`config.mk`:
```
export PLATFORM = asap7
export DESIGN_NAME = bme280_meas_seq
export DESIGN_NICKNAME = d
export VERILOG_FILES = /design/src/rtl/bme280_meas_seq_pkg.sv /design/src/rtl/bme280_meas_seq_xfer_port.sv /design/src/rtl/bme280_meas_seq.sv
export SDC_FILE = /design/constraint.sdc
export NUM_CORES = 1
export LEC_CHECK = 0
export ABC_AREA = 1
export BUFFER_PORTS_ARGS = -buffer_cell BUFx2_ASAP7_75t_R
export CAP_MARGIN = 40
export CORE_UTILIZATION = 30
export CORNER = TC
export DETAILED_ROUTE_END_ITERATION = 7
export GPL_TIMING_DRIVEN = 0
export HOLD_SLACK_MARGIN = 5.0
export PLACE_DENSITY = 0.55
export SYNTH_ARGS = -nofsm -noshare
export SYNTH_HDL_FRONTEND = slang
export SYNTH_SLANG_ARGS = --single-unit
export TNS_END_PERCENT = 50
```
`constraint.sdc`:
```
# times in ps, capacitances in fF
create_clock -name Clk -period 520 [get_ports Clk]
set_clock_uncertainty 5 [all_clocks]
set_input_delay 26 -clock Clk [delete_from_list [all_inputs] [get_ports Clk]]
set_output_delay 26 -clock Clk [all_outputs]
set_load 10 [all_outputs]
```
`src/rtl/bme280_meas_seq_pkg.sv`:
```
// Shared BME280 register map, sequencer state encoding and the raw measurement record.
package bme280_meas_seq_pkg;

  localparam logic [7:0] REG_ID        = 8'hD0;
  localparam logic [7:0] REG_CTRL_HUM  = 8'hF2;
  localparam logic [7:0] REG_CTRL_MEAS = 8'hF4;
  localparam logic [7:0] REG_CONFIG    = 8'hF5;
  localparam logic [7:0] REG_DATA      = 8'hF7;
  localparam logic [7:0] BME280_CHIP_ID = 8'h60;
  localparam int         BURST_LEN     = 8;

  typedef enum logic [3:0] {
    S_POR_WAIT,
    S_ID_RD,
    S_CFG_HUM,
    S_CFG_CFG,
    S_CFG_MEAS,
    S_WAIT_PER,
    S_BURST_RD,
    S_UPDATE,
    S_ERROR
  } state_e;

  typedef struct packed {
    logic [19:0] temp;
    logic [19:0] press;
    logic [15:0] hum;
  } meas_t;

  // States that own a controller transaction
  function automatic logic is_xfer(input state_e s);
    return (s == S_ID_RD) || (s == S_CFG_HUM) || (s == S_CFG_CFG) ||
           (s == S_CFG_MEAS) || (s == S_BURST_RD);
  endfunction

endpackage

```
`src/rtl/bme280_meas_seq_xfer_port.sv`:
```
// Transaction port toward bme280_i2c_ctrl: open/close tracking, byte counting,
// start/last generation and the received-byte buffer.
module bme280_meas_seq_xfer_port
  import bme280_meas_seq_pkg::*;
#(
  parameter int DWIDTH = 8,
  parameter int NBUF   = BURST_LEN
) (
  input  logic                        Clk,
  input  logic                        Rst_n,
  input  logic                        load,
  input  logic                        ld_rdwr,
  input  logic [DWIDTH-1:0]           ld_addr,
  input  logic [DWIDTH-1:0]           ld_txd,
  input  logic [2:0]                  ld_nb_m1,
  input  logic                        I2C_done,
  input  logic [DWIDTH-1:0]           I2C_rxd,
  output logic                        I2C_start,
  output logic                        I2C_rdwr,
  output logic                        I2C_last,
  output logic [DWIDTH-1:0]           I2C_addr,
  output logic [DWIDTH-1:0]           I2C_txd,
  output logic                        xfer_act,
  output logic                        xfer_fin,
  output logic [NBUF-1:0][DWIDTH-1:0] rx_buf
);

  logic [2:0] rx_cnt;
  logic [2:0] nb_m1_q;
  logic       byte_ok;

  assign byte_ok  = xfer_act & I2C_done;
  assign xfer_fin = byte_ok & I2C_last;
  // Mask the final-done cycle so the controller cannot see a second request
  // while it falls back to idle.
  assign I2C_start = xfer_act & ~(I2C_done & I2C_last);

  always_ff @(posedge Clk or negedge Rst_n) begin
    if (!Rst_n) begin
      xfer_act <= 1'b0;
      rx_cnt   <= '0;
      nb_m1_q  <= '0;
      I2C_last <= 1'b0;
      I2C_rdwr <= 1'b0;
      I2C_addr <= '0;
      I2C_txd  <= '0;
    end else if (load) begin
      xfer_act <= 1'b1;
      rx_cnt   <= '0;
      nb_m1_q  <= ld_nb_m1;
      I2C_last <= (ld_nb_m1 == 3'd0);
      I2C_rdwr <= ld_rdwr;
      I2C_addr <= ld_addr;
      I2C_txd  <= ld_txd;
    end else if (xfer_fin) begin
      xfer_act <= 1'b0;
      rx_cnt   <= '0;
      I2C_last <= 1'b0;
      I2C_rdwr <= 1'b0;
      I2C_addr <= '0;
      I2C_txd  <= '0;
    end else if (byte_ok) begin
      rx_cnt   <= rx_cnt + 3'd1;
      I2C_last <= ((rx_cnt + 3'd1) == nb_m1_q);
    end
  end

  for (genvar g = 0; g < NBUF; g++) begin : g_buf
    always_ff @(posedge Clk or negedge Rst_n) begin
      if (!Rst_n)                             rx_buf[g] <= '0;
      else if (byte_ok && rx_cnt == 3'(g))    rx_buf[g] <= I2C_rxd;
    end
  end

endmodule

```
`src/rtl/bme280_meas_seq.sv`:
```
// BME280 measurement sequencer: power-on wait, chip-ID check, configuration,
// then periodic 8-byte data bursts published as raw T/P/H words.
module bme280_meas_seq
  import bme280_meas_seq_pkg::*;
#(
  parameter int         DWIDTH     = 8,
  parameter int         POR_CYCLES = 100_000,
  parameter int         PERIOD_CYC = 5_000_000,
  parameter logic [2:0] OSRS_T     = 3'b001,
  parameter logic [2:0] OSRS_P     = 3'b001,
  parameter logic [2:0] OSRS_H     = 3'b001,
  parameter logic [2:0] T_SB       = 3'b000,
  parameter logic [2:0] FILTER     = 3'b000,
  parameter logic [7:0] CHIP_ID    = BME280_CHIP_ID
) (
  input  logic              Clk,
  input  logic              Rst_n,
  input  logic              Enable,
  output logic              I2C_start,
  output logic              I2C_rdwr,
  output logic              I2C_last,
  output logic [DWIDTH-1:0] I2C_addr,
  output logic [DWIDTH-1:0] I2C_txd,
  input  logic [DWIDTH-1:0] I2C_rxd,
  input  logic              I2C_done,
  output logic [19:0]       Temp_raw,
  output logic [19:0]       Press_raw,
  output logic [15:0]       Hum_raw,
  output logic              Meas_valid,
  output logic              Busy,
  output logic              Id_err
);

  localparam int PCW = $clog2(POR_CYCLES + 1);
  localparam int QCW = $clog2(PERIOD_CYC + 1);

  state_e                             state_q, state_d;
  logic                               entry_q;
  logic [PCW-1:0]                     por_cnt;
  logic [QCW-1:0]                     per_cnt;
  logic                               load;
  logic                               ld_rdwr;
  logic [DWIDTH-1:0]                  ld_addr, ld_txd;
  logic [2:0]                         ld_nb_m1;
  logic                               xfer_act, xfer_fin;
  logic                               id_bad;
  logic [BURST_LEN-1:0][DWIDTH-1:0]   rx_buf;
  meas_t                              meas_q, meas_d;
  logic                               unused_lsbs;

  // Transaction opens the cycle after state entry, guaranteeing an idle gap
  // between back-to-back transactions.
  assign load   = entry_q & is_xfer(state_q);
  assign id_bad = (I2C_rxd[7:0] != CHIP_ID);

  always_comb begin
    ld_rdwr  = 1'b0;
    ld_addr  = '0;
    ld_txd   = '0;
    ld_nb_m1 = 3'd0;
    case (state_q)
      S_ID_RD: begin
        ld_rdwr = 1'b1;
        ld_addr = DWIDTH'(REG_ID);
      end
      S_CFG_HUM: begin
        ld_addr = DWIDTH'(REG_CTRL_HUM);
        ld_txd  = DWIDTH'({5'b0, OSRS_H});
      end
      S_CFG_CFG: begin
        ld_addr = DWIDTH'(REG_CONFIG);
        ld_txd  = DWIDTH'({T_SB, FILTER, 2'b00});
      end
      S_CFG_MEAS: begin
        ld_addr = DWIDTH'(REG_CTRL_MEAS);
        ld_txd  = DWIDTH'({OSRS_T, OSRS_P, 2'b11});
      end
      S_BURST_RD: begin
        ld_rdwr  = 1'b1;
        ld_addr  = DWIDTH'(REG_DATA);
        ld_nb_m1 = 3'(BURST_LEN - 1);
      end
      default: ;
    endcase
  end

  always_comb begin
    state_d = state_q;
    case (state_q)
      S_POR_WAIT: if (por_cnt == PCW'(POR_CYCLES - 1)) state_d = S_ID_RD;
      S_ID_RD:    if (xfer_fin) state_d = id_bad ? S_ERROR : S_CFG_HUM;
      S_CFG_HUM:  if (xfer_fin) state_d = S_CFG_CFG;
      S_CFG_CFG:  if (xfer_fin) state_d = S_CFG_MEAS;
      S_CFG_MEAS: if (xfer_fin) state_d = S_WAIT_PER;
      S_WAIT_PER: if (Enable && per_cnt == QCW'(PERIOD_CYC - 1)) state_d = S_BURST_RD;
      S_BURST_RD: if (xfer_fin) state_d = S_UPDATE;
      S_UPDATE:   state_d = S_WAIT_PER;
      S_ERROR:    state_d = S_ERROR;
      default:    state_d = S_POR_WAIT;
    endcase
  end

  always_ff @(posedge Clk or negedge Rst_n) begin
    if (!Rst_n) begin
      state_q <= S_POR_WAIT;
      entry_q <= 1'b0;
      por_cnt <= '0;
      per_cnt <= '0;
    end else begin
      state_q <= state_d;
      entry_q <= (state_d != state_q);
      if (state_q == S_POR_WAIT) por_cnt <= por_cnt + 1'b1;
      // Period count restarts on every entry and while measurements are disabled
      if (state_q == S_WAIT_PER && state_d == S_WAIT_PER && Enable) per_cnt <= per_cnt + 1'b1;
      else                                                          per_cnt <= '0;
    end
  end

  always_comb begin
    meas_d       = meas_q;
    meas_d.press = {rx_buf[0][7:0], rx_buf[1][7:0], rx_buf[2][7:4]};
    meas_d.temp  = {rx_buf[3][7:0], rx_buf[4][7:0], rx_buf[5][7:4]};
    meas_d.hum   = {rx_buf[6][7:0], rx_buf[7][7:0]};
  end

  always_ff @(posedge Clk or negedge Rst_n) begin
    if (!Rst_n) begin
      meas_q     <= '0;
      Meas_valid <= 1'b0;
      Id_err     <= 1'b0;
    end else begin
      Meas_valid <= (state_q == S_UPDATE);
      if (state_q == S_UPDATE) meas_q <= meas_d;
      if (state_q == S_ID_RD && xfer_fin && id_bad) Id_err <= 1'b1;
    end
  end

  assign Temp_raw    = meas_q.temp;
  assign Press_raw   = meas_q.press;
  assign Hum_raw     = meas_q.hum;
  assign Busy        = xfer_act;
  assign unused_lsbs = ^{rx_buf[2][3:0], rx_buf[5][3:0]};

  bme280_meas_seq_xfer_port #(
    .DWIDTH (DWIDTH),
    .NBUF   (BURST_LEN)
  ) u_port (
    .Clk       (Clk),
    .Rst_n     (Rst_n),
    .load      (load),
    .ld_rdwr   (ld_rdwr),
    .ld_addr   (ld_addr),
    .ld_txd    (ld_txd),
    .ld_nb_m1  (ld_nb_m1),
    .I2C_done  (I2C_done),
    .I2C_rxd   (I2C_rxd),
    .I2C_start (I2C_start),
    .I2C_rdwr  (I2C_rdwr),
    .I2C_last  (I2C_last),
    .I2C_addr  (I2C_addr),
    .I2C_txd   (I2C_txd),
    .xfer_act  (xfer_act),
    .xfer_fin  (xfer_fin),
    .rx_buf    (rx_buf)
  );

endmodule

```
`asap7_excerpts/config.mk`:
```
# From asap7/config.mk (excerpt)
# A value set with ?= is a default, which the design's own settings replace.
export DONT_USE_CELLS          = *x1p*_ASAP7* *xp*_ASAP7*
export DONT_USE_CELLS          += SDF* ICG*
export IO_PLACER_H             ?= M4
export IO_PLACER_V             ?= M5
export MIN_ROUTING_LAYER       ?= M2
export MIN_CLK_ROUTING_LAYER   ?= M4
export MAX_ROUTING_LAYER       ?= M7
```
`asap7_excerpts/tech.lef`:
```
# From asap7/lef/asap7_tech_1x_201209.lef (excerpt)
LAYER M1
  TYPE ROUTING ;
  DIRECTION VERTICAL ;
  PITCH 0.036 ;
  WIDTH 0.018 ;
END M1
LAYER M2
  TYPE ROUTING ;
  DIRECTION HORIZONTAL ;
  WIDTH 0.018 ;
  PITCH 0.045 0.036 ;
END M2
LAYER M3
  TYPE ROUTING ;
  DIRECTION VERTICAL ;
  PITCH 0.036 ;
  WIDTH 0.018 ;
END M3
LAYER M4
  TYPE ROUTING ;
  DIRECTION HORIZONTAL ;
  PITCH 0.048 ;
  WIDTH 0.024 ;
END M4
LAYER M5
  TYPE ROUTING ;
  DIRECTION VERTICAL ;
  PITCH 0.048 ;
  WIDTH 0.024 ;
END M5
LAYER M6
  TYPE ROUTING ;
  DIRECTION HORIZONTAL ;
  PITCH 0.064 ;
  WIDTH 0.032 ;
END M6
LAYER M7
  TYPE ROUTING ;
  DIRECTION VERTICAL ;
  PITCH 0.064 ;
  WIDTH 0.032 ;
  TYPE ROUTING ;
  DIRECTION VERTICAL ;
END M7
# From asap7/lef/asap7sc7p5t_28_R_1x_220121a.lef (excerpt)
SITE asap7sc7p5t
  CLASS CORE ;
  SIZE 0.054 BY 0.270 ;
END asap7sc7p5t
```
`asap7_excerpts/setRC.tcl`:
```
# From asap7/setRC.tcl (excerpt)
# kohm/um and fF/um, for estimates until the routed wires are extracted.
set_layer_rc -layer M2 -resistance 4.62311E-02 -capacitance 1.84542E-01
set_layer_rc -layer M3 -resistance 3.63251E-02 -capacitance 1.53955E-01
set_layer_rc -layer M4 -resistance 2.03083E-02 -capacitance 1.89434E-01
set_layer_rc -layer M5 -resistance 1.93005E-02 -capacitance 1.71593E-01
set_layer_rc -layer M6 -resistance 1.18619E-02 -capacitance 1.76146E-01
set_layer_rc -layer M7 -resistance 1.25311E-02 -capacitance 1.47030E-01
set_wire_rc -signal -resistance 3.23151E-02 -capacitance 1.73323E-01
set_wire_rc -clock -resistance 5.13971E-02 -capacitance 1.44549E-01
```
`asap7_excerpts/cells.lib`:
```
/* An excerpt, not the whole library; the values are those that the flow read. Cells: for some kinds
   of gate, the type with the most instances after synthesis (run 1). Some cells of the worst setup
   path after layout (run 1) are included. Delay tables are given for some arcs of that path, cut to
   the rows and columns near its slews and loads. Of an arc's conditions, only those that set its
   delay on the path are kept. Units and nominal conditions, the same in each file, are given once.
   Other cells, attributes and tables are omitted. */
/* asap7/lib/NLDM/asap7sc7p5t_INVBUF_RVT_TT_nldm_220122.lib.gz */
library (asap7sc7p5t_INVBUF_RVT_TT_nldm_211120) {
  delay_model : table_lookup;
  capacitive_load_unit (1,ff);
  leakage_power_unit : "1pW";
  time_unit : "1ps";
  voltage_unit : "1V";
  input_threshold_pct_fall : 50;
  input_threshold_pct_rise : 50;
  nom_temperature : 25;
  nom_voltage : 0.7;
  output_threshold_pct_fall : 50;
  output_threshold_pct_rise : 50;
  slew_lower_threshold_pct_fall : 10;
  slew_lower_threshold_pct_rise : 10;
  slew_upper_threshold_pct_fall : 90;
  slew_upper_threshold_pct_rise : 90;
  operating_conditions (PVT_0P7V_25C) {
    process : 1;
    temperature : 25;
    voltage : 0.7;
  }
  lu_table_template (delay_template_7x7_x1) {
    variable_1 : input_net_transition;
    variable_2 : total_output_net_capacitance;
  }
  cell (INVx1_ASAP7_75t_R) {
    area : 0.04374;
    leakage_power () {
      value : 51.1588;
    }
    pin (Y) {
      direction : output;
      function : "!A";
    }
    pin (A) {
      direction : input;
      capacitance : 0.619928;
    }
  }
  cell (INVx2_ASAP7_75t_R) {
    area : 0.05832;
    pin (Y) {
      direction : output;
      function : "!A";
      timing () {
        related_pin : "A";
        timing_sense : negative_unate;
        timing_type : combinational;
        cell_fall (delay_template_7x7_x1) {
          index_1 ("40, 80");
          index_2 ("2.88, 5.76, 11.52");
          values ( \
            "17.2747, 24.2315, 34.7631", \
            "22.9061, 32.6405, 46.77" \
          );
        }
      }
    }
    pin (A) {
      direction : input;
      capacitance : 1.19281;
    }
  }
}
/* asap7/lib/NLDM/asap7sc7p5t_OA_RVT_TT_nldm_211120.lib.gz */
library (asap7sc7p5t_OA_RVT_TT_nldm_211120) {
  lu_table_template (delay_template_7x7_x1) {
    variable_1 : input_net_transition;
    variable_2 : total_output_net_capacitance;
  }
  cell (OA21x2_ASAP7_75t_R) {
    area : 0.10206;
    pin (Y) {
      direction : output;
      function : "(A1 * B) + (A2 * B)";
      timing () {
        related_pin : "B";
        timing_sense : positive_unate;
        timing_type : combinational;
        when : "(A1 * !A2)";
        cell_rise (delay_template_7x7_x1) {
          index_1 ("10, 20");
          index_2 ("1.44, 2.88");
          values ( \
            "22.9436, 26.6196", \
            "25.2324, 28.9025" \
          );
        }
      }
    }
    pin (A1) {
      direction : input;
      capacitance : 0.554684;
    }
    pin (A2) {
      direction : input;
      capacitance : 0.584891;
    }
    pin (B) {
      direction : input;
      capacitance : 0.572654;
    }
  }
  cell (OAI21x1_ASAP7_75t_R) {
    area : 0.11664;
    pin (Y) {
      direction : output;
      function : "(!A1 * !A2) + (!B)";
      timing () {
        related_pin : "B";
        timing_sense : negative_unate;
        timing_type : combinational;
        when : "(!A1 * A2)";
        cell_fall (delay_template_7x7_x1) {
          index_1 ("20, 40");
          index_2 ("5.76, 11.52");
          values ( \
            "27.5656, 44.0847", \
            "34.3845, 50.7779" \
          );
        }
      }
    }
    pin (A1) {
      direction : input;
      capacitance : 1.1124;
    }
    pin (A2) {
      direction : input;
      capacitance : 0.952497;
    }
    pin (B) {
      direction : input;
      capacitance : 1.25069;
    }
  }
}
/* asap7/lib/NLDM/asap7sc7p5t_SEQ_RVT_TT_nldm_220123.lib */
library (asap7sc7p5t_SEQ_RVT_TT_nldm_220123) {
  lu_table_template (delay_template_7x7) {
    variable_1 : input_net_transition;
    variable_2 : total_output_net_capacitance;
  }
  cell (DFFASRHQNx1_ASAP7_75t_R) {
    area : 0.37908;
    leakage_power () {
      value : 288.555;
    }
    pin (QN) {
      direction : output;
      function : "IQN";
      timing () {
        related_pin : "CLK";
        timing_sense : non_unate;
        timing_type : rising_edge;
        cell_rise (delay_template_7x7) {
          index_1 ("5, 10, 20");
          index_2 ("1.44, 2.88, 5.76");
          values ( \
            "56.4726, 65.0016, 79.1087", \
            "58.1956, 66.7304, 80.8384", \
            "61.5683, 70.0939, 84.197" \
          );
        }
      }
    }
    pin (CLK) {
      direction : input;
      capacitance : 0.462899;
    }
    pin (D) {
      direction : input;
      capacitance : 0.561679;
    }
    pin (RESETN) {
      direction : input;
      capacitance : 0.73979;
    }
    pin (SETN) {
      direction : input;
      capacitance : 1.07945;
    }
    ff (IQN,IQNN) {
      clear : "!SETN";
      clocked_on : "CLK";
      next_state : "!D";
      preset : "!RESETN";
    }
  }
}
/* asap7/lib/NLDM/asap7sc7p5t_SIMPLE_RVT_TT_nldm_211120.lib.gz */
library (asap7sc7p5t_SIMPLE_RVT_TT_nldm_211120) {
  lu_table_template (delay_template_7x7_x1) {
    variable_1 : input_net_transition;
    variable_2 : total_output_net_capacitance;
  }
  cell (AND3x1_ASAP7_75t_R) {
    area : 0.08748;
    pin (Y) {
      direction : output;
      function : "(A * B * C)";
      timing () {
        related_pin : "A";
        timing_sense : positive_unate;
        timing_type : combinational;
        cell_rise (delay_template_7x7_x1) {
          index_1 ("20, 40, 80");
          index_2 ("2.88, 5.76");
          values ( \
            "36.242, 48.0587", \
            "41.3084, 53.1461", \
            "47.9587, 60.032" \
          );
        }
      }
    }
    pin (A) {
      direction : input;
      capacitance : 0.589755;
    }
    pin (B) {
      direction : input;
      capacitance : 0.553015;
    }
    pin (C) {
      direction : input;
      capacitance : 0.55229;
    }
  }
  cell (NAND2x1_ASAP7_75t_R) {
    area : 0.08748;
    leakage_power () {
      value : 91.2355;
    }
    pin (Y) {
      direction : output;
      function : "(!A) + (!B)";
    }
    pin (A) {
      direction : input;
      capacitance : 0.990183;
    }
    pin (B) {
      direction : input;
      capacitance : 0.990331;
    }
  }
  cell (NOR2x1_ASAP7_75t_R) {
    area : 0.08748;
    pin (Y) {
      direction : output;
      function : "(!A * !B)";
      timing () {
        related_pin : "B";
        timing_sense : negative_unate;
        timing_type : combinational;
        cell_rise (delay_template_7x7_x1) {
          index_1 ("20, 40");
          index_2 ("0.72, 1.44, 2.88, 5.76");
          values ( \
            "12.2779, 15.8252, 21.623, 32.8967", \
            "15.6756, 20.4139, 27.8606, 39.4473" \
          );
        }
      }
    }
    pin (A) {
      direction : input;
      capacitance : 1.00136;
    }
    pin (B) {
      direction : input;
      capacitance : 1.01718;
    }
  }
  cell (NOR2x2_ASAP7_75t_R) {
    area : 0.1458;
    pin (Y) {
      direction : output;
      function : "(!A * !B)";
      timing () {
        related_pin : "B";
        timing_sense : negative_unate;
        timing_type : combinational;
        cell_rise (delay_template_7x7_x1) {
          index_1 ("40, 80");
          index_2 ("5.76, 11.52, 23.04");
          values ( \
            "27.949, 39.6375, 62.1807", \
            "36.6688, 52.0416, 75.9927" \
          );
        }
      }
    }
    pin (A) {
      direction : input;
      capacitance : 1.93079;
    }
    pin (B) {
      direction : input;
      capacitance : 2.05083;
    }
  }
}
```
== Word level (Yosys, flattened, before mapping) ==
Cells that the tools add are included.

* Bits in registers: 192
* Output and inout port bits: 78

* Add/sub/neg operators: 3
* Equality and inequality tests: 21
* Multiplexer cells: 26
* Bitwise operators: 6
* Reductions and logical operators: 23

{| class="wikitable"
|+ Operator list
! cell !! count
|-
| case mux 8 bit (5 select lines) || 1
|-
| case mux 4 bit (9 select lines) || 1
|-
| two-way mux 4 bit || 8
|-
| two-way mux 8 bit || 3
|-
| adder 23 x 1 -> 23 bit, second input constant || 1
|-
| == test 23 bit, second input constant || 1
|-
| two-way mux 23 bit || 1
|-
| == test 4 x 3 -> 1 bit, second input constant || 5
|-
| adder 17 x 1 -> 17 bit, second input constant || 1
|-
| == test 17 bit, second input constant || 1
|-
| logical AND 1 bit || 13
|-
| == test 3 bit, second input constant || 4
|-
| two-way mux 3 bit || 4
|-
| case mux 6 bit (2 select lines) || 1
|-
| == test 4 x 2 -> 1 bit, second input constant || 2
|-
| inequality test 8 x 7 -> 1 bit, second input constant || 1
|-
| two-way mux 1 bit || 7
|-
| == test 3 x 2 -> 1 bit, second input constant || 2
|-
| zero test 3 bit || 2
|-
| bitwise AND 1 bit || 5
|-
| == test 4 x 1 -> 1 bit, second input constant || 1
|-
| == test 4 bit, second input constant || 1
|-
| zero test 4 bit || 1
|-
| logical OR 1 bit || 4
|-
| 8 further kinds || 8
|}

== Depth between registers and ports, before layout ==
Gate-level depths: netlist (run 1).

* Word-level depth: 8
* Gate-level depth with buffers: 11
* Depth with buffers taken out: 10

== Modules after synthesis ==
A second synthesis (run 1) with hierarchy kept.

* Cell total of the unflattened synthesis: 916
* Area total of the unflattened synthesis: 135.244 um2

{| class="wikitable"
|+ Modules (own cells, without submodules)
! module !! instances !! cells an instance !! area each (um2)
|-
| bme280_meas_seq || 1 || 522 || 75.495
|-
| bme280_meas_seq_xfer_port || 1 || 394 || 59.749
|}

== Least setup slack after synthesis (run 1) ==
No wires, ideal clock.

* Path type: reg-to-reg
* Start point: reg state_q[0]
* End point: reg u_port.I2C_last
* Setup time: 23.7 ps
* Data arrival time: 273.6 ps
* Required time: 491.3 ps
* Setup slack: 217.8 ps
* Cell stages (with the launch flop): 9
* Buffers on the path: 0
* Clock period less this slack: 302.2 ps
* Cell sequence: DFFASRHQNx1 AND2x2 AND2x2 NOR2x2 NAND2x2 AOI21x1 AND2x4 NAND2x1 NAND2x2

* Cells in the longest elaborated chain, start to end: 7

{| class="wikitable"
|+ RTL lines
! item !! line !! RTL
|-
| start, declared || bme280_meas_seq.sv:37 || <nowiki>state_e state_q, state_d;</nowiki>
|-
| start signal, assigned || bme280_meas_seq.sv:110 || <nowiki>state_q <= state_d;</nowiki>
|-
| == test 4 x 1 -> 1 bit / == test 4 x 2 -> 1 bit (equally long branches) || bme280_meas_seq_pkg.sv:32 || <nowiki>return (s == S_ID_RD) || (s == S_CFG_HUM) || (s == S_CFG_CFG) ||</nowiki>
|-
| logical OR 1 bit (3 in series) || bme280_meas_seq_pkg.sv:32 ||
|-
| logical OR 1 bit || bme280_meas_seq_pkg.sv:33 || <nowiki>(s == S_CFG_MEAS) || (s == S_BURST_RD);</nowiki>
|-
| bitwise AND 1 bit || bme280_meas_seq.sv:53 || <nowiki>assign load = entry_q & is_xfer(state_q);</nowiki>
|-
| nonzero test 3 bit (no line) / two-way mux 1 bit (equally long branches) || -- ||
|-
| end signal, assigned || bme280_meas_seq_xfer_port.sv:51 || <nowiki>I2C_last <= (ld_nb_m1 == 3'd0);</nowiki>
|-
| end signal, assigned || bme280_meas_seq_xfer_port.sv:64 || <nowiki>I2C_last <= ((rx_cnt + 3'd1) == nb_m1_q);</nowiki>
|-
| end, declared || bme280_meas_seq_xfer_port.sv:20 || <nowiki>output logic I2C_last,</nowiki>
|}

Parallel ways exist; a longest one is shown, timed or not.
A chain may end at the register's enable or synchronous reset.

== Worst setup path after layout (run 1) ==
* Start point: reg state_q[3]
* End point: reg per_cnt[16]

* Cells in the longest elaborated chain, start to end: 6

{| class="wikitable"
|+ RTL lines
! item !! line !! RTL
|-
| == test 4 bit (tied with other cells) || bme280_meas_seq.sv:89 || <nowiki>case (state_q)</nowiki>
|-
| case mux 4 bit (9 select lines) || bme280_meas_seq.sv:89 ||
|-
| == test 4 x 3 -> 1 bit || bme280_meas_seq.sv:114 || <nowiki>if (state_q == S_WAIT_PER && state_d == S_WAIT_PER && Enable) per_cnt <= per_cnt + 1'b1;</nowiki>
|-
| logical AND 1 bit (*) (2 in series) || bme280_meas_seq.sv:114 ||
|-
| two-way mux 23 bit (*) || bme280_meas_seq.sv:114 ||
|-
| end signal, assigned || bme280_meas_seq.sv:114 ||
|-
| end, declared || bme280_meas_seq.sv:40 || <nowiki>logic [QCW-1:0] per_cnt;</nowiki>
|}

Mark *: on every way between the ends. The rest lies on a longest branch, timed or not.

== Use of the excerpt's cells after synthesis (run 1) ==
{| class="wikitable"
|+ Cells by type
! cell !! count !! total area (um2)
|-
| DFFASRHQNx1 || 172 || 65.202
|-
| INVx1 || 110 || 4.811
|-
| NAND2x1 || 106 || 9.273
|-
| NOR2x1 || 104 || 9.098
|-
| OA21x2 || 61 || 6.226
|-
| AND3x1 || 20 || 1.750
|-
| OAI21x1 || 15 || 1.750
|-
| NOR2x2 || 10 || 1.458
|-
| INVx2 || 2 || 0.117
|-
| types not in the excerpt (27) || 210 || 22.205
|-
| total || 810 || 121.889
|}

== Cell delays on the worst setup path of the routed design (run 1) ==
Extracted parasitics: loads include the wires, and delays are computed at the effective capacitance, not at the whole load.

* Path type: reg-to-reg
* Launch clock arrival: 87.8 ps

{| class="wikitable"
|+ Arcs
! cell !! pins !! edges !! input wire delay (ps) !! input slew (ps) !! fanout !! output load (fF) !! cell delay (ps) !! arrival at the output (ps)
|-
| DFFASRHQNx1 || CLK->QN || rise->rise || 0.0 || 18.6 || 3 || 4.09 || 75.3 || 163.1
|-
| INVx2 || A->Y || rise->fall || 0.4 || 51.2 || 4 || 3.66 || 20.8 || 184.3
|-
| NOR2x1 || B->Y || fall->rise || 0.4 || 24.7 || 4 || 2.91 || 23.1 || 207.8
|-
| AND3x1 || A->Y || rise->rise || 0.3 || 32.3 || 2 || 2.93 || 39.3 || 247.3
|-
| OAI21x1 || B->Y || rise->fall || 0.5 || 32.3 || 2 || 6.14 || 32.4 || 280.3
|-
| NOR2x2 || B->Y || fall->rise || 1.0 || 46.8 || 10 || 12.17 || 42.6 || 323.8
|-
| INVx2 || A->Y || rise->fall || 0.8 || 63.8 || 5 || 5.99 || 29.6 || 354.1
|-
| NOR2x1 || B->Y || fall->rise || 0.5 || 34.9 || 1 || 0.65 || 14.4 || 369.0
|-
| OA21x2 || B->Y || rise->rise || 0.0 || 16.8 || 1 || 0.63 || 22.4 || 391.5
|}

* Data arrival time: 391.5 ps
* Required time: 580.4 ps
* Setup slack: 188.9 ps

==> results of run 1 <==
==> layout by cell type, fill, tap and decap left out, types with 2 or more instances in the layout <==
cell,netlist,layout
AND3x1,20,20
AND3x4,8,8
BUFx6f,3,3
AO32x1,2,2
XNOR2x2,3,3
OR3x1,7,7
OA21x2,61,61
NAND3x2,2,2
AND4x1,4,4
TIEHIx1,1,172
INVx5,0,2
INVx4,3,4
INVx1,110,110
OAI21x1,15,15
CKINVDCx5p33,0,2
AOI21x1,15,15
TIELOx1,1,5
INVx2,2,2
BUFx24,0,2
INVx3,1,2
XOR2x2,12,12
NAND3x1,6,6
NOR2x2,10,10
OR2x2,5,5
NAND2x1,106,106
NAND2x2,9,9
AO21x1,62,62
BUFx2,39,146
AND2x4,2,2
AND2x2,18,18
NOR2x1,104,104
DFFASRHQNx1,172,172
BUFx10,0,19
==> how the worst max path moves through the flow <==
stage	cells past startpoint	to	from
finish	8	per_cnt[16]$_DFF_PN0_	state_q[3]$_DFF_PN0_
global placement	1	u_port.I2C_addr[6]$_DFFE_PN0P_	Rst_n
global route	9	per_cnt[16]$_DFF_PN0_	per_cnt[0]$_DFF_PN0_
floorplan	8	u_port.I2C_last$_DFFE_PN0P_	state_q[0]$_DFF_PN0_
CTS	8	per_cnt[16]$_DFF_PN0_	state_q[3]$_DFF_PN0_
detailed placement	8	u_port.I2C_addr[2]$_DFFE_PN0P_	state_q[0]$_DFF_PN0_
==> cell type report <==
class                   count  share of cell area
plain buffers              43             0.02279
clock buffers              25             0.03008
clock inverters             6            0.006806
inverters                 116             0.03561
multi-input cells         477              0.3245
flip-flops and latches    172              0.4411
well taps                 148             0.02920
tie cells                 177             0.05238
repair buffers            106             0.05751
==> sequential cells by signal, summed over array words and instances, names as in the netlist <==
| name | flops |
|---|---|
| Hum_raw | 16 |
| Id_err | 1 |
| Meas_valid | 1 |
| Press_raw | 20 |
| Temp_raw | 20 |
| entry_q | 1 |
| per_cnt | 23 |
| por_cnt | 17 |
| state_q | 4 |
| u_port.I2C_addr | 5 |
| u_port.I2C_last | 1 |
| u_port.I2C_rdwr | 1 |
| u_port.I2C_txd | 2 |
| u_port.nb_m1_q | 1 |
| u_port.rx_buf | 56 |
| u_port.rx_cnt | 3 |
==> metal layers <==
| metal | GRT usage | part of all wire | vias to the layer above | wire [um] |
|---|---|---|---|---|
| M7 | 0 | 0 | - | 0 |
| M2 | 0.1429 | 0.41 | 4381 | 977 |
| M1 | - | - | 2920 | - |
| M4 | 0.01844 | 0.066 | 59 | 158 |
| M6 | 0 | 0 | 0 | 0 |
| M5 | 0.01311 | 0.021 | 0 | 51 |
| M3 | 0.1222 | 0.50 | 320 | 1191 |
==> power by group <==
part | switching (mW) | internal, mW
sequential | 0.0840 | 0.511
clock | 0.152 | 0.179
combinational | 0.402 | 0.226
==> per-stage QoR <==
step	hold WS, ps	cell area (um^2)	setup WS, ps	utilization
6_report	10.66	147.8	188.9	0.3683
5_1_grt	6.270	147.8	178.8	0.3683
4_1_cts	7.983	147.8	193.4	0.3683
3_5_place_dp	40.55	140.6	198.1	0.3503
3_3_place_gp	51.20	139.7	170.3	0.3480
2_1_floorplan	-0.1627	129.5	217.8	-
==> cells by family (layout without fill, tap and decap cells) <==
logic type | count (synthesis) | count (layout)
XOR/XNOR | 15 | 15
flip-flops | 172 | 172
other | 2 | 177
AO/OA/AOI/OAI | 158 | 158
buffers and inverters | 159 | 296
AND/OR/NAND/NOR | 304 | 304
==> worst max-delay path, cell delays in order (launching register included) <==
cell         delay (ps)
DFFASRHQNx1          75
INVx2                21
NOR2x1               23
AND3x1               39
OAI21x1              32
NOR2x2               43
INVx2                30
NOR2x1               14
OA21x2               22
==> results.tsv, run 1 <==
stage	metric	value	unit
outcome	status	completed	
placement	port buffer count	80	
sta	sum of negative setup slack	0	ps
hold_path	beginning of the worst hold path	I2C_rxd[3]	
yosys	top cells by area, synth	DFFASRHQNx1 53%, NAND2x1 7.6%, NOR2x1 7.5%	
yosys	Synth Warn #	1	
sta	Min Clock Period, post-route	331.1	ps
clock_network	clk sinks	172	
yosys	top cells by count, synth	172 x DFFASRHQNx1, 110 x INVx1, 106 x NAND2x1, 104 x NOR2x1, 62 x AO21x1	
final_layout	ant diodes	0	
critical_path	startpoint types	flop	
yosys	most numerous cell in the Yosys netlist	DFFASRHQNx1	
drt	number of DRC markers in iteration 0	137	
clock_network	Worst-path clk slew	19	ps
job	maxcap violations	0	
yosys	Simple-Gate Fraction of Synth Area	0.2441	
floorplan	Horiz. Die Dim	22.16	um
global_route	vias in the first global route	6945	
global_route	first-pass GRT wire length	3705	um
critical_path	Required @ worst endpoint	580	ps
final_layout	fill count	1917	
floorplan	die area	490.9	um^2
final_layout	post-route insts no fill	1270	
floorplan	area of the core	401.4	um^2
global_route	pin count of the biggest net entering global routing	69	
yosys	main combinational cell family by area after synthesis	simple AND/OR/NAND/NOR gates	
critical_path	r2r worst-path depth	8	
clock_network	CTS tree	built	
clock_network	worst skew pair latency	89	ps
drt	vias	7680	
sta	FMAX	3020	MHz
drt	Post-Route WL	2379	um
sta	worst slew pin tran	265.0	ps
final_layout	multi-input logic area	47.97	um^2
placement	HPWL Detailed	1638	um
yosys	area share of fa/ha/maj cells after synthesis	0	
critical_path	Setup crit end kind	flop	
critical_path	worst r2r src	state_q[3]$_DFF_PN0_	
floorplan	# rows	74	
sta	final period utilization	0.6367	
final_layout	final net count	1122	
critical_path	R2R Path End	per_cnt[16]$_DFF_PN0_	
pwr	worst vdd ir	3631	uV
critical_path	Reg2Reg Setup Slack	189	ps
hold_path	Worst Hold Path Cells	4	
clock_network	H-tree levels	4	
pwr	total power	1.554	mW
global_route	gr usage total	0.06058	
sta	Final Setup Violations	0	
floorplan	starting density of the core	0.3037	
hold_path	Hold Path Class	in2reg	
yosys	XOR/XNOR Fraction of Synth Area	0.01974	
critical_path	Crit Path Max Fanout	10	
yosys	Seq/Total Area, Yosys	0.5349	
final_layout	share of cells above drive strength 1	0.2834	
critical_path	Setup CP Type	reg2reg	
drt	drc violations	0	
clock_network	number of hold buffers added after cts	24	
floorplan	io pins	90	
drt	drt pass-1 iters	3	
drt	Vias/cell	6.047	
sta	max-slew violations	0	
final_layout	FF/Latch Area	65.20	um^2
yosys	synthesized area	121.9	um^2
floorplan	Chip Height	22.16	um
yosys	Synth Register Bits	172	
yosys	syn avg cell area	0.1505	um^2
yosys	Primary FF master, synth	DFFASRHQNx1	
sta	Final Hold Viols	0	
yosys	Yosys cell types	36	
yosys	Gate Count Post-Synth	810	
hold_path	Worst Hold Endpoint	u_port.rx_buf[59]$_DFFE_PN0P_	
drt	DR WL/cell	1.873	um
sta	Rel. slew slack	0.1720	
drt	antenna-violating nets left	0	
pwr	PwrDens	10510	nW/um^2
clock_network	CTS buffer count	17	
final_layout	Area growth syn-to-layout	21.27	%
yosys	post-synth top area share	0.5349	
clock_network	Root Buffer	BUFx4	
critical_path	CP arrival	392	ps
clock_network	CTS max path bufs	2	
yosys	most area-hungry cell type in the Yosys netlist	DFFASRHQNx1	
global_route	total grt overflow	0	
placement	placed cell count	1215	
clock_network	setup bufs post-CTS	0	
clock_network	Post-CTS Resized	0	
yosys	ys async rst share	1.000	
yosys	Compound-Gate Fraction of Synth Area	0.1297	
pwr	Pleak	102.1	nW
placement	Final GP Congestion	0.5305	
sta	RSZ-0062 raised after global routing	false	
Note: power is estimated with default switching activity, not from simulation.
==> run 2: changes to the inputs <==
--- a/config.mk
+++ b/config.mk
@@ -13,7 +13,7 @@
 export DETAILED_ROUTE_END_ITERATION = 7
 export GPL_TIMING_DRIVEN = 0
 export HOLD_SLACK_MARGIN = 5.0
-export PLACE_DENSITY = 0.55
+export PLACE_DENSITY = 0.57
 export SYNTH_ARGS = -nofsm -noshare
 export SYNTH_HDL_FRONTEND = slang
 export SYNTH_SLANG_ARGS = --single-unit
==> constraint.sdc (replaced) <==
# times in ps, capacitances in fF
create_clock -name Clk -period 272 [get_ports Clk]
set_clock_uncertainty 5 [all_clocks]
set_input_delay 13.6 -clock Clk [delete_from_list [all_inputs] [get_ports Clk]]
set_output_delay 13.6 -clock Clk [all_outputs]
set_load 10 [all_outputs]
==> run 2 against run 1 <==
Net effect: the run now ends with negative setup slack unresolved; combinational power grew 99%; non-clock buffer count grew 53; critical path depth grew 3; total power grew 94%; largest cell class unchanged; sequential share of layout area shrank 1.9 points; highest routed layer unchanged; design area grew 4.4%; clock power grew 90%; worst hold slack gained 0.29 ps; clock-buffer cell count is the same.
==> results.tsv, run 2 (synthesized netlist as in run 1, its figures left out) <==
stage	metric	value	unit	change
outcome	status	finished with violations		
outcome	failing checks	negative setup slack		
floorplan	# rows	74		unchanged
drt	M4 wire length	164	um	+3.8%
final_layout	multi-input logic area	48.99	um^2	+2.1%
drt	drt pass-1 iters	4		+1
sta	final worst slack	-16.22	ps	-205.1 ps
final_layout	FF/Latch Area	65.20	um^2	unchanged
sta	Final Hold Viols	0		unchanged
critical_path	startpoint types	flop		
sta	FMAX	3470	MHz	+15%
global_route	GR Util M2	0.1408		-0.002072
clock_network	CTS buffer count	17		unchanged
drt	Vias/cell	5.916		-2.2%
sta	final period utilization	1.060		+0.4229
final_layout	final net count	1175		+4.7%
final_layout	Regs by FF count	u_port.rx_buf (56), per_cnt (23)		
floorplan	Chip Height	22.16	um	unchanged
sta	Final Setup Violations	67		+67
placement	placed cell count	1215		unchanged
drt	Post-Route WL	2399	um	+0.84%
floorplan	area of the core	401.4	um^2	unchanged
floorplan	starting density of the core	0.3037		unchanged
global_route	GRT Max-Usage Layer	M2		
clock_network	Worst-path clk slew	17	ps	-2 ps
global_route	vias in the first global route	7372		+6.1%
drt	vias	7827		+1.9%
critical_path	Setup crit end kind	flop		
final_layout	fill count	1934		+0.89%
drt	antenna-violating nets left	0		unchanged
final_layout	Largest Register	u_port.rx_buf		
final_layout	Area growth syn-to-layout	26.60	%	
clock_network	CTS tree	built		
final_layout	post-route insts no fill	1323		+4.2%
sta	max-slew violations	0		unchanged
pwr	worst vdd ir	5794	uV	+60%
global_route	gr usage total	0.06204		+0.001463
clock_network	worst skew pair latency	87	ps	-2 ps
pwr	Pleak	117.0	nW	+15%
sta	sum of negative setup slack	-564.2	ps	-564.2 ps
sta	RSZ-0062 raised after global routing	true		
clock_network	Root Buffer	BUFx4		
job	maxcap violations	0		unchanged
floorplan	Horiz. Die Dim	22.16	um	unchanged
hold_path	Worst Hold Path Cells	6		+2
placement	HPWL Detailed	1628	um	-0.65%
clock_network	clk sinks	172		unchanged
drt	DRT M2 WL	946	um	-3.2%
clock_network	H-tree levels	4		unchanged
pwr	Comb pwr share	0.415		+0.011
sta	Rel. slew slack	0.4132		+0.2412
final_layout	max reg flops	56		unchanged
pwr	Internal Pwr Total	1.789	mW	+95%
sta	worst slew pin tran	187.8	ps	-77.19 ps
critical_path	CP arrival	348	ps	-43 ps
drt	number of DRC markers in iteration 0	113		-18%
global_route	GR Util M4	0.01908		+0.0006386
pwr	total power	3.021	mW	+94%
final_layout	ant diodes	0		unchanged
pwr	Psw	1.232	mW	+93%
global_route	pin count of the biggest net entering global routing	67		-2.9%
critical_path	Required @ worst endpoint	332	ps	-248 ps
drt	DR WL/cell	1.813	um	-3.2%
clock_network	CTS max path bufs	2		unchanged
placement	port buffer count	80		unchanged
global_route	M3 usage in global routing	0.1312		+0.008973
pwr	switching part of the total	0.4077		-0.002664
placement	Final GP Congestion	0.5244		-1.1%
critical_path	Setup CP Type	reg2reg		
final_layout	most frequent cells in the layout	172 x DFFASRHQNx1, 172 x TIEHIx1, 138 x BUFx2		
floorplan	die area	490.9	um^2	unchanged
drt	DR WL M3	1244	um	+4.5%
critical_path	Reg2Reg Setup Slack	-16	ps	-205 ps
sta	Min Clock Period, post-route	288.2	ps	-42.88 ps
floorplan	io pins	90		unchanged
drt	drc violations	0		unchanged
sta	hold_ws	10.95	ps	+0.2910 ps
pwr	Clk pwr share	0.208		-0.005
pwr	PwrDens	19580	nW/um^2	+86%
global_route	total grt overflow	0		unchanged
final_layout	utilization after layout	0.3845		+0.01620
critical_path	r2r worst-path depth	11		+3
pwr	sequential share of power	0.376		-0.007
critical_path	Crit Path Max Fanout	5		-5
hold_path	Hold Path Class	in2reg		
global_route	first-pass GRT wire length	3842	um	+3.7%
final_layout	share of cells above drive strength 1	0.3302		+0.04679
run 2: cell types whose count changed in the layout (fill, tap and decap cells not counted), sizes merged:
| cell | before | now |
|---|---|---|
| INV | 120 | 121 |
| CKINVDC | 2 | 1 |
| BUF | 174 | 227 |
run 2: area by class of cell:
cell class / count / area share
repair buffers: 159 / 0.08626
flip-flops and latches: 172 / 0.4225
multi-input cells: 477 / 0.3175
well taps: 148 / 0.02797
plain buffers: 43 / 0.02674
inverters: 116 / 0.03486
clock buffers: 25 / 0.02863
clock inverters: 6 / 0.005385
tie cells: 177 / 0.05017
run 2: metal layers:
metal	share of wire	vias up
M1	-	3025
M2	0.39	4433
M3	0.52	303
M4	0.068	66
M5	0.018	0
M6	0	0
M7	0	-
run 2: power groups by stage:
stage               Clock [mW]  Combinational [mW]  Sequential (mW)
floorplan                    0                1.00             1.14
global placement             0                1.19             1.16
detailed placement           0                1.20             1.16
CTS                      0.637                1.23             1.14
global route             0.660                1.31             1.15
finish                   0.630                1.25             1.14
run 2: metrics by stage:
step,instance area [um^2],setup WS (ps)
6_report,154.3,-16.22
5_1_grt,154.3,-25.21
2_1_floorplan,130.3,-23.58
3_5_place_dp,141.3,-45.95
3_3_place_gp,140.4,-70.23
4_1_cts,152.5,-18.47
run 2: what timing repair did:
action | in CTS | in global routing
hold buffers | 34 | 0
setup buffers | 27 | 15
pin swaps | 19 | 26
setup endpoints to repair | 125 | 134
hold endpoints to repair | 190 | 0
gates resized for setup | 27 | 11
cloned | 1 | 0
run 2: worst max-delay path: stages (launching register included):
cell and delay (ps):
DFFASRHQNx1 67, BUFx3 28, NAND2x2 14, INVx4 12, NAND2x2 15, INVx4 10, NOR2x2 13, NAND2x2 10
AOI21x1 29, AND2x4 35, NAND2x2 13, OAI21x1 13
run 2: final timing paths:
check,from,end
min,I2C_done,u_port.I2C_addr[6]$_DFFE_PN0P_
min reg2reg,Id_err$_DFFE_PN0P_,Id_err$_DFFE_PN0P_
max,state_q[3]$_DFF_PN0_,u_port.rx_cnt[0]$_DFFE_PN0P_
min in group asynchronous,Rst_n,Press_raw[7]$_DFFE_PN0P_
max reg2reg,state_q[3]$_DFF_PN0_,u_port.rx_cnt[0]$_DFFE_PN0P_
max in group asynchronous,Rst_n,u_port.I2C_txd[2]$_DFFE_PN0P_
